File: src/rtl/hazard_pkg.sv
// Shared types and constants for the pipeline hazard/stall controller.
// Holds the FSM encoding, register-field widths and counter widths.
package hazard_pkg;

  localparam int REG_W   = 5;
  localparam int LCNT_W  = 2;
  localparam int MDCNT_W = 4;

  localparam logic [REG_W-1:0] REG_ZERO = 5'd0;

  typedef enum logic {
    RUN    = 1'b0,
    LSTALL = 1'b1
  } state_t;

  // True when an ID source field is actually read and names the given register.
  function automatic logic regMatch(input logic uses,
                                    input logic [REG_W-1:0] src,
                                    input logic [REG_W-1:0] dst);
    return uses && (src == dst);
  endfunction

endpackage

File: src/rtl/md_busy_counter.sv
// Mult/div busy counter: reloads on every issue and otherwise counts down to zero.
// The result is valid again in the first cycle the counter reads zero.
module md_busy_counter
  import hazard_pkg::*;
#(
  parameter int unsigned MD_LATENCY = 4
) (
  input  logic clk,
  input  logic rst,
  input  logic issue,
  output logic md_busy
);

  logic [MDCNT_W-1:0] r_mdcnt;

  always_ff @(posedge clk) begin
    if (rst) begin
      r_mdcnt <= '0;
    end else if (issue) begin
      r_mdcnt <= MDCNT_W'(MD_LATENCY);
    end else if (r_mdcnt != '0) begin
      r_mdcnt <= r_mdcnt - MDCNT_W'(1);
    end
  end

  assign md_busy = (r_mdcnt != '0);

endmodule

File: src/rtl/hazard_stall_ctrl.sv
// Hazard and stall controller for the 5-stage core: load-use, HI/LO-while-busy
// and taken-branch handling, driving PC freeze and IF/ID, ID/EX hold/flush.
module hazard_stall_ctrl
  import hazard_pkg::*;
#(
  parameter int unsigned LOAD_STALL_CYCLES = 1,
  parameter int unsigned MD_LATENCY        = 4
) (
  input  logic             clk,
  input  logic             rst,
  input  logic [REG_W-1:0] id_rs,
  input  logic [REG_W-1:0] id_rt,
  input  logic             id_uses_rs,
  input  logic             id_uses_rt,
  input  logic             ex_mem_read,
  input  logic [REG_W-1:0] ex_rd,
  input  logic             id_is_muldiv,
  input  logic             id_reads_hilo,
  input  logic             ex_branch_taken,
  output logic             pc_freeze,
  output logic             ifid_freeze,
  output logic             ifid_flush,
  output logic             idex_flush,
  output logic             md_busy
);

  // The first stall cycle is the hit itself, so LSTALL covers the remaining ones.
  localparam logic              EXTEND    = (LOAD_STALL_CYCLES > 1);
  localparam logic [LCNT_W-1:0] LCNT_INIT =
    (LOAD_STALL_CYCLES > 1) ? LCNT_W'(LOAD_STALL_CYCLES - 2) : '0;

  state_t            r_state;
  state_t            w_nextState;
  logic [LCNT_W-1:0] r_lcnt;
  logic [LCNT_W-1:0] w_nextLcnt;

  logic w_luHit;
  logic w_mdHit;
  logic w_stall;
  logic w_issue;
  logic w_mdBusy;

  assign w_luHit = ex_mem_read && (ex_rd != REG_ZERO) &&
                   (regMatch(id_uses_rs, id_rs, ex_rd) ||
                    regMatch(id_uses_rt, id_rt, ex_rd));

  assign w_mdHit = w_mdBusy && (id_reads_hilo || id_is_muldiv);

  assign w_stall = (w_luHit || w_mdHit || (r_state == LSTALL)) && !ex_branch_taken;

  assign w_issue = id_is_muldiv && !w_stall && !ex_branch_taken;

  md_busy_counter #(
    .MD_LATENCY(MD_LATENCY)
  ) u_mdCounter (
    .clk    (clk),
    .rst    (rst),
    .issue  (w_issue),
    .md_busy(w_mdBusy)
  );

  always_ff @(posedge clk) begin
    if (rst) begin
      r_state <= RUN;
      r_lcnt  <= '0;
    end else begin
      r_state <= w_nextState;
      r_lcnt  <= w_nextLcnt;
    end
  end

  always_comb begin
    w_nextState = r_state;
    w_nextLcnt  = r_lcnt;
    case (r_state)
      RUN: begin
        if (w_luHit && !ex_branch_taken && EXTEND) begin
          w_nextState = LSTALL;
          w_nextLcnt  = LCNT_INIT;
        end
      end
      LSTALL: begin
        // A taken branch makes the held ID instruction wrong-path, so drop the stall.
        if (ex_branch_taken) begin
          w_nextState = RUN;
          w_nextLcnt  = '0;
        end else if (r_lcnt == '0) begin
          w_nextState = RUN;
        end else begin
          w_nextLcnt = r_lcnt - LCNT_W'(1);
        end
      end
      default: begin
        w_nextState = RUN;
        w_nextLcnt  = '0;
      end
    endcase
  end

  always_comb begin
    pc_freeze   = 1'b0;
    ifid_freeze = 1'b0;
    ifid_flush  = 1'b0;
    idex_flush  = 1'b0;
    md_busy     = 1'b0;
    if (!rst) begin
      md_busy = w_mdBusy;
      if (w_stall) begin
        pc_freeze   = 1'b1;
        ifid_freeze = 1'b1;
        idex_flush  = 1'b1;
      end else if (ex_branch_taken) begin
        ifid_flush = 1'b1;
        idex_flush = 1'b1;
      end
    end
  end

endmodule

File: config.mk
export PLATFORM = asap7
export DESIGN_NAME = hazard_stall_ctrl
export DESIGN_NICKNAME = d
export VERILOG_FILES = /design/src/rtl/hazard_pkg.sv /design/src/rtl/md_busy_counter.sv /design/src/rtl/hazard_stall_ctrl.sv
export SDC_FILE = /design/constraint.sdc
export NUM_CORES = 1
export LEC_CHECK = 0
export ABC_AREA = 1
export BUFFER_PORTS_ARGS = -buffer_cell BUFx2_ASAP7_75t_R
export CORE_AREA = 1.2 1.2 5.7 5.9
export CORNER = WC
export CTS_BUF_LIST = BUFx4_ASAP7_75t_R BUFx8_ASAP7_75t_R
export CTS_CLUSTER_DIAMETER = 8
export DETAILED_ROUTE_END_ITERATION = 12
export DIE_AREA = 0 0 6.9 7.1
export PLACE_DENSITY = 0.73
export SLEW_MARGIN = 20
export SYNTH_ARGS = -nofsm -noshare
export SYNTH_HDL_FRONTEND = slang
export SYNTH_SLANG_ARGS = --single-unit
export TNS_END_PERCENT = 5
File: constraint.sdc
# times in ps, capacitances in fF
create_clock -name clk -period 290 [get_ports clk]
set_clock_uncertainty 5 [all_clocks]
set_input_delay 29 -clock clk [delete_from_list [all_inputs] [get_ports clk]]
set_output_delay 29 -clock clk [all_outputs]
set_load 1 [all_outputs]
==> results of run 1 <==
## power groups by stage
stage | clock, µW | combinational, µW | sequential, µW
floorplan | 0 | 36.9 | 33.7
global route | 29.1 | 70.9 | 31.4
global placement | 0 | 59.7 | 32.2
CTS | 27.9 | 67.8 | 31.3
detailed placement | 0 | 60.2 | 32.3
finish | 27.7 | 67.5 | 31.2
## worst paths after layout
kind,start,to,slack (ps),cells after the start
setup / recovery,u_mdCounter.r_mdcnt[2],ifid_freeze,-84,6
hold / removal,ex_branch_taken,r_lcnt[1],1,3
setup reg to reg,u_mdCounter.r_mdcnt[2],u_mdCounter.r_mdcnt[2],-18,7
hold reg to reg,r_lcnt[1],r_lcnt[1],92,2
## stage by stage
step                      setup TNS, ps  total power [µW]  hold slack (ps)
final                            -344.9             126.4            1.173
after global routing             -405.4             131.4            1.790
after CTS                        -351.0             127.0            1.198
after detailed placement         -61.32             92.45            49.48
after global placement           -53.07             91.89            49.11
after floorplan                  -64.42             70.65            18.09
## worst max-delay path, delay by kind of cell (launching register included)
family	cells	cell delay [ps]
buf+inv	1	31
flops	1	85
simple gates	3	88
compound gates	2	69
## kinds of logic (layout without fill, tap and decap cells)
logic type | after synthesis | after routing | synth area share
flip-flops | 7 | 7 | 0.2509
AO/OA/AOI/OAI | 10 | 10 | 0.1380
XOR/XNOR | 11 | 11 | 0.2204
buffers and inverters | 14 | 54 | 0.08961
AND/OR/NAND/NOR | 24 | 24 | 0.3011
## synthesized netlist by cell type, drive strengths merged
cell type / n / area [µm²]
AND2: 1 / 0.08748
AND3: 3 / 0.3791
AO21: 1 / 0.08748
AO32: 1 / 0.1166
AOI21: 6 / 0.6998
BUF: 4 / 0.2916
DFFHQN: 7 / 2.041
INV: 10 / 0.4374
NAND2: 2 / 0.1750
NAND3: 3 / 0.4811
NOR2: 11 / 0.9623
OA21: 1 / 0.1021
OA211: 1 / 0.1166
OR2: 1 / 0.08748
OR3: 2 / 0.1750
OR4: 1 / 0.1021
XNOR2: 1 / 0.1604
XOR2: 10 / 1.633
## what timing repair did
action,CTS,global route
resized for setup,3,0
setup endpoints to repair,5,5
pin swaps,3,0
hold buffers,2,0
endpoints found under the hold margin,2,0
setup buffers,3,0
## layout make-up
cell class | instances | area (µm²) | area share
multi-input cells | 45 | 5.424 | 0.4439
repair buffers | 40 | 2.974 | 0.2434
flip-flops and latches | 7 | 2.041 | 0.1671
well taps | 32 | 0.9331 | 0.07637
inverters | 10 | 0.4374 | 0.03580
clock buffers | 4 | 0.4082 | 0.03341
## metal layers
layer	vias up	wire, µm
M1	282	-
M6	0	0
M3	35	67
M5	0	15
M4	11	14
M2	287	58
M7	-	0
## state kept, by name (all words and copies together) (netlist names)
signal	flops
r_lcnt	2
r_state	1
u_mdCounter.r_mdcnt	4
## placed cells by master, fill, tap and decap left out, drive strengths merged
master	instances
AND3	3
NOR2	11
AND2	1
AO32	1
AO21	1
OA211	1
AOI21	6
OA21	1
XNOR2	1
INV	10
OR2	1
XOR2	10
OR4	1
OR3	2
NAND3	3
NAND2	2
BUF	44
DFFHQN	7
==> impl_metrics.yaml, run 1 <==
grt:
  grt_util_m3: 0.07893
  top_usage_layer: "M2"
  m2_usage: 0.08163
  grt_pass1_wl_um: 273
  grt_max_degree: 8
  gr-usage-m4: 0.01750
  grt_overflow: 0
  grt_use_total: 0.04379
  grt_pass1_vias: 697
power:
  p_seq_frac: 0.247
  power.leakage_uw: 0.1388
  cell_internal_pwr_uw: 88.41
  peakVddDrop_mv: 4.084
  power.density_mw_per_mm2: 10340
  swShare: 0.2994
  p_switching_uw: 37.85
  clockPowerShare: 0.219
  pwr-share-comb: 0.534
die:
  core_um2: 19.13
  start_util: 0.4253
  die_x_um: 6.900
  dieArea_um2: 48.99
  io_pins: 28
  fp-row-count: 16
  die_height_um: 7.100
timing:
  tightest_slew_ps: 62.70
  slew_violations: 0
  fmax_mhz: 2672
  finalHoldViolCount: 0
  setup_viol: 5
  slew_headroom: 0.8041
  worst_slack_ps: -84.18
  finalCriticalPeriod_ps: 374.2
  rsz0062_at_grt: "yes"
  period_share: 1.290
placement:
  port_buffers: 27
  place_congestion: 0.4566
  detailed_place.area_um2: 11.40
  dp.cells: 129
  dp_slack_ps: -21.07
  dpl.hpwl_um: 141.5
clocking:
  cts_max_level: 1
  path_clk_slew_ps: 20
  cts_tree: "done"
  ctsRootBufferMaster: "BUFx4"
  clk_latency_ps: 66
  cts.sinks: 7
  cts_buffers: 3
  clock_path_buffers: 2
cells_and_area:
  n_antenna_cell: 0
  utilization: 0.6387
  syn_to_final_growth_pct: 50.17
  drive_gt1_frac: 0.5566
  fillers: 113
  fin_area_um2: 12.22
  layout.nets: 130
  fin_cells: 138
setup_path:
  cp.arrival_ps: 340
  critPathSlowestCell: "DFFHQNx1"
  cp.required_ps: 256
  crit_path_end_kind: "primary output"
  worstSetupPathType: "reg -> out"
  critPathMaxFanout: 3
  cp_cell_sequence: "AND3x4, NAND2x2, AO21x1, AOI21x1, NOR2x1, BUFx3"
  cp-start-kind: "flop"
  slowest_delay_ps: 85
logic_synthesis:
  synth.avg_cell_area_um2: 0.1233
  ys_types: 20
  syn-num-nets: 89
  ys_warn_count: 1
  yosysSeqAreaShare: 0.2509
  synth-seq-cells: 7
  syn_area_um2: 8.136
  syn_inst: 66
routing:
  ant_nets: 0
  route.detailed.drc: 0
  vias_per_cell: 4.457
  drt-initial-drc-count: 7
  wl_um: 155
  vias: 615
  wl_per_cell_um: 1.123
  first_pass_iters: 2
run_status:
  status: "complete, but fails checks"
  violations: "negative setup slack"
run:
  cap_violations: 0
hold_path:
  min-delay-path-class: "in -> reg"
No activity file was read; power rests on OpenSTA's default activity.
==> inputs of run 2 (changes only) <==
Settings changed: CAP_MARGIN set to 40, CORE_AREA 1.2 1.2 5.7 5.9 to 1.2 1.2 5.8 6, DIE_AREA 0 0 6.9 7.1 to 0 0 7 7.2, GPL_TIMING_DRIVEN set to 0, PLACE_DENSITY 0.73 to 0.76, SYNTH_HIERARCHICAL set to 1, SYNTH_MINIMUM_KEEP_SIZE set to 0.
==> impl_metrics.yaml, run 2 <==
routing:
  drt-initial-drc-count: 14
  route.detailed.drc: 0
  vias: 682
  wl_um: 166
  wl_per_cell_um: 1.099
  vias_per_cell: 4.517
  first_pass_iters: 2
  ant_nets: 0
logic_synthesis:
  async_flop_share: 0
  syn-num-nets: 98
  synth_compound_area_frac: 0.1606
  yosysSeqAreaShare: 0.2226
  ys_types: 21
  synth.avg_cell_area_um2: 0.1223
  yosys_most_used_dff: "DFFHQNx1"
  synth-seq-cells: 7
  synth_comb_area_leader: "simple AND/OR/NAND/NOR gates"
  synth_area_leaders: "DFFHQNx1 22%, XNOR2x1 19%, NAND2x1 6.7%"
  syn_inst: 75
  syn_area_um2: 9.171
  synth.largest_area_cell: "DFFHQNx1"
  synth.most_common_cell: "INVx1"
  ys_warn_count: 33
  synth_fa_ha_area_frac: 0
  synth_commonest_cells: "13 x INVx1, 10 x XNOR2x1, 7 x DFFHQNx1, 7 x NAND2x1, 7 x NOR2x1"
  synth-simple-area-share: 0.3227
  synth-xor-area-share: 0.2083
  synth_top_cell_area_share: 0.2226
power:
  clockPowerShare: 0.298
  pwr-share-comb: 0.426
  power.density_mw_per_mm2: 6853
  p_seq_frac: 0.277
  power.leakage_uw: 0.1590
  cell_internal_pwr_uw: 64.75
  p_switching_uw: 27.81
  peakVddDrop_mv: 3.073
  swShare: 0.2999
die:
  die_height_um: 7.200
  fp-row-count: 17
  die_x_um: 7
  start_util: 0.4405
  core_um2: 20.82
  io_pins: 28
  dieArea_um2: 50.40
grt:
  grt_pass1_wl_um: 291
  grt_overflow: 0
  grt_max_degree: 7
  grt_use_total: 0.04620
  grt_pass1_vias: 742
setup_path:
  cp.arrival_ps: 371
  crit_path_end_kind: "primary output"
  worstSetupPathType: "reg -> out"
  cp.required_ps: 256
  critPathMaxFanout: 3
  cp-start-kind: "flop"
run_status:
  status: "complete, but fails checks"
  violations: "negative setup slack"
clocking:
  cts_buffers: 3
  cts_max_level: 1
  clk_latency_ps: 66
  ctsRootBufferMaster: "BUFx4"
  cts_tree: "done"
  path_clk_slew_ps: 19
  clock_path_buffers: 2
  cts.sinks: 7
placement:
  place_congestion: 0.4906
  dp.cells: 136
  dpl.hpwl_um: 140.6
  port_buffers: 27
  detailed_place.area_um2: 12.13
timing:
  tightest_slew_ps: 61.88
  setup_viol: 8
  worst_slack_ps: -115.4
  fmax_mhz: 2467
  finalCriticalPeriod_ps: 405.4
  rsz0062_at_grt: "yes"
  slew_violations: 0
  slew_headroom: 0.8066
  finalHoldViolCount: 0
  period_share: 1.398
hold_path:
  min-delay-path-class: "in -> reg"
cells_and_area:
  fin_cells: 151
  largest_registers: "u_mdCounter/r_mdcnt (4), r_lcnt (2), r_state (1)"
  register_area_um2: 2.041
  drive_gt1_frac: 0.4872
  final_common_cell: "BUFx2"
  syn_to_final_growth_pct: 47.53
  fin_area_um2: 13.53
  fillers: 102
  largest_reg_flops: 4
  n_antenna_cell: 0
  multiInputGateArea_um2: 6.401
  layout.nets: 141
  largest-register: "u_mdCounter/r_mdcnt"
  final_cell_mix: "38 x BUFx2, 11 x INVx1, 10 x XNOR2x1"
run:
  cap_violations: 0
run 2: changes by cell type after synthesis, sizes merged, moves of 3 or more:
cell   delta
XNOR2     +9
NOR2      -3
NAND2     +6
INV       +3
XOR2      -9
run 2: area by class of cell:
type                            instances  area share
Tap cell                               34     0.07328
Timing Repair Buffer                   38      0.2112
Clock buffer                            4     0.03017
Buffer                                  3     0.01724
Sequential cell                         7      0.1509
Multi-Input combinational cell         52      0.4731
Inverter                               13     0.04418
run 2: logic make-up after synthesis:
kind of cell / count (synthesis)
xor+xnor: 11
simple gates: 28
compound gates: 13
flops: 7
buf+inv: 16
run 2: per-stage QoR:
step / hold WS [ps] / util / setup WS, ps / TNS, ps / total power, µW
floorplan: 15.32 / - / -86.08 / -389.1 / 49.50
detailed placement: 47.18 / 0.5826 / -108.4 / -608.4 / 58.68
CTS: 21.59 / 0.6324 / -122.4 / -612.7 / 89.44
finish: 25.40 / 0.6499 / -115.4 / -701.4 / 92.72
global placement: 46.93 / 0.5826 / -101.2 / -571.2 / 58.20
global route: 25.78 / 0.6499 / -129.9 / -809.6 / 96.86
run 2: what timing repair did:
action / CTS / global route
hold buffers: 2 / 0
setup buffers: 5 / 4
endpoints found under the setup margin: 8 / 8
resized for setup: 5 / 2
pin swaps: 5 / 4
endpoints found under the hold margin: 1 / 0
run 2: final timing paths:
kind | start | end | slack (ps) | cells past startpoint
hold reg to reg | r_lcnt[1] | r_lcnt[1] | 91 | 2
setup / recovery | u_mdCounter/r_mdcnt[2] | pc_freeze | -115 | 7
hold / removal | rst | u_mdCounter/r_mdcnt[2] | 25 | 4
setup reg to reg | u_mdCounter/r_mdcnt[1] | u_mdCounter/r_mdcnt[0] | -91 | 10
run 2: critical path: stages (launching register included):
cell and delay (ps):
DFFHQNx1 82, INVx1 25, OR3x1 53, INVx2 16
OA21x2 37, AOI211x1 32, BUFx3 37, BUFx6f 24
run 2: metal layers:
| layer | share of wire | track usage | routed length [µm] |
|---|---|---|---|
| M2 | 0.37 | 0.08382 | 61 |
| M3 | 0.41 | 0.07861 | 68 |
| M4 | 0.16 | 0.03686 | 27 |
| M5 | 0.054 | 0.03201 | 9 |
| M6 | 0 | 0 | 0 |
| M7 | 0 | 0 | 0 |
run 2: power by group through the flow:
stage / Sequential, µW / Combinational (µW) / Clock [µW]
finish: 25.6 / 39.5 / 27.6
global route: 25.7 / 41.8 / 29.3
CTS: 25.6 / 35.8 / 28.0
detailed placement: 27.6 / 31.1 / 0
global placement: 27.5 / 30.7 / 0
floorplan: 27.4 / 22.1 / 0
==> inputs of run 3 (changes only) <==
Settings changed: CELL_PAD_IN_SITES_DETAIL_PLACEMENT set to 1, CELL_PAD_IN_SITES_GLOBAL_PLACEMENT set to 1, CORE_AREA 1.2 1.2 5.8 6 to 1.2 1.2 6.3 6.5, DIE_AREA 0 0 7 7.2 to 0 0 7.5 7.7, PLACE_DENSITY 0.76 to unset, PLACE_DENSITY_LB_ADDON set to 0.1.
Clock period 290 ps to 450 ps, I/O delays scaled along.
==> impl_metrics.yaml, run 3 (synthesis gave the netlist of run 2 again) <==
setup_path:
  reg2reg_depth: 10
  cp.arrival_ps: 374
  r2r-end: "u_mdCounter/r_mdcnt[1]"
  rrSetupSlack_ps: 56
  r2r-start: "u_mdCounter/r_mdcnt[0]"
  cp.required_ps: 400
  crit_start: "u_mdCounter/r_mdcnt[1]"
  worstSetupPathType: "reg -> out"
  crit_path_end_kind: "primary output"
  cp-start-kind: "flop"
  cp-endpoint: "pc_freeze"
  critPathMaxFanout: 3
clocking:
  clock_path_buffers: 2
  cts_buffers: 3
  cts.sinks: 7
  path_clk_slew_ps: 19
  cts_tree: "done"
  ctsRootBufferMaster: "BUFx4"
  clk_latency_ps: 66
  cts_max_level: 1
routing:
  wl_per_cell_um: 1.181
  route.detailed.drc: 0
  wl_um: 176
  ant_nets: 0
  vias: 696
  drt-initial-drc-count: 0
  first_pass_iters: 1
  vias_per_cell: 4.671
power:
  power.leakage_uw: 0.1443
  peakVddDrop_mv: 1.515
  power.density_mw_per_mm2: 4342
cells_and_area:
  n_antenna_cell: 0
  final_common_cell: "BUFx2"
  utilization: 0.5065
  drive_gt1_frac: 0.4505
  layout.nets: 135
  largest_reg_flops: 4
  final_cell_mix: "35 x BUFx2, 11 x INVx1, 10 x XNOR2x1"
  largest-register: "u_mdCounter/r_mdcnt"
  syn_to_final_growth_pct: 42.29
  largest_registers: "u_mdCounter/r_mdcnt (4), r_lcnt (2), r_state (1)"
hold_path:
  min-delay-path-class: "in -> reg"
  hp-start: "rst"
placement:
  dpl.hpwl_um: 160
  place_congestion: 0.4524
  port_buffers: 27
timing:
  finalCriticalPeriod_ps: 424.3
  fin_setup_tns_ps: 0
  finalHoldViolCount: 0
  fmax_mhz: 2357
  period_share: 0.9430
  rsz0062_at_grt: "no"
  setup_viol: 0
  slew_violations: 0
  slew_headroom: 0.7939
  tightest_slew_ps: 65.96
die:
  start_util: 0.3560
  dieArea_um2: 57.75
  core_um2: 25.76
  die_x_um: 7.500
  die_height_um: 7.700
  fp-row-count: 19
  io_pins: 28
grt:
  grt_pass1_vias: 736
  grt_use_total: 0.04161
  grt_overflow: 0
  grt_pass1_wl_um: 291
  grt_max_degree: 7
run:
  cap_violations: 0
run_status:
  status: "completed"
==> run 3: layout make-up <==
| type | instances | area (µm²) |
|---|---|---|
| buffer | 3 | 0.2187 |
| multi-input combinational | 52 | 6.342 |
| fill | 209 | 12.71 |
| sequential | 7 | 2.041 |
| tap | 38 | 1.108 |
| timing repair buffer | 32 | 2.333 |
| clock buffer | 4 | 0.4082 |
| inverter | 13 | 0.5978 |
==> run 3: how the worst min path moves through the flow <==
stage               cells past startpoint                     end
floorplan                               1  u_mdCounter/r_mdcnt[2]
global placement                        2  u_mdCounter/r_mdcnt[2]
detailed placement                      2  u_mdCounter/r_mdcnt[2]
CTS                                     3  u_mdCounter/r_mdcnt[2]
global route                            3  u_mdCounter/r_mdcnt[2]
finish                                  3  u_mdCounter/r_mdcnt[2]
==> run 3: critical path, cell delays in order, from the launching register on <==
cell      delay [ps]
DFFHQNx1          83
NAND2x1           24
OR3x1             44
INVx1             20
OA21x2            40
AOI211x1          31
BUFx2             38
BUFx2             29
==> run 3: per-layer routing <==
metal  track usage  wire length [µm]  up-vias
M7               0                 0        -
M5         0.03199                17        0
M2         0.07032                63      346
M3         0.07450                76       43
M4         0.03107                17       19
M1               -                 -      288
M6               0                 0        0
==> run 3: report_power, final <==
| part | total (µW) | switching (µW) | internal (µW) | leakage [µW] |
|---|---|---|---|---|
| Combinational | 22.3 | 10.9 | 11.2 | 0.120 |
| Clock | 17.8 | 5.47 | 12.4 | 0.00660 |
| Sequential | 16.6 | 0.523 | 16.0 | 0.0180 |
| Total | 56.7 | 16.9 | 39.6 | 0.144 |
==> run 3: per-stage QoR <==
step                      instance area [µm²]  hold slack [ps]  setup slack [ps]  power, µW  std cells
after floorplan                         9.171            31.32             64.39      32.02         75
after global placement                  12.25            62.84             44.56      37.83        140
after detailed placement                12.25            64.19             44.29      38.00        140
after CTS                               12.95            13.75             14.36      56.61        148
after global routing                    13.05            14.31             2.762      59.40        149
final                                   13.05            14.41             25.67      56.66        149
==> run 3: repair_timing <==
| item | 4_1_cts | 5_1_grt |
|---|---|---|
| setup endpoints to repair | 1 | 1 |
| resized for setup | 0 | 2 |
| hold buffers | 1 | 0 |
| pin swaps | 0 | 1 |
| setup buffers | 3 | 1 |
| hold endpoints to repair | 1 | 0 |
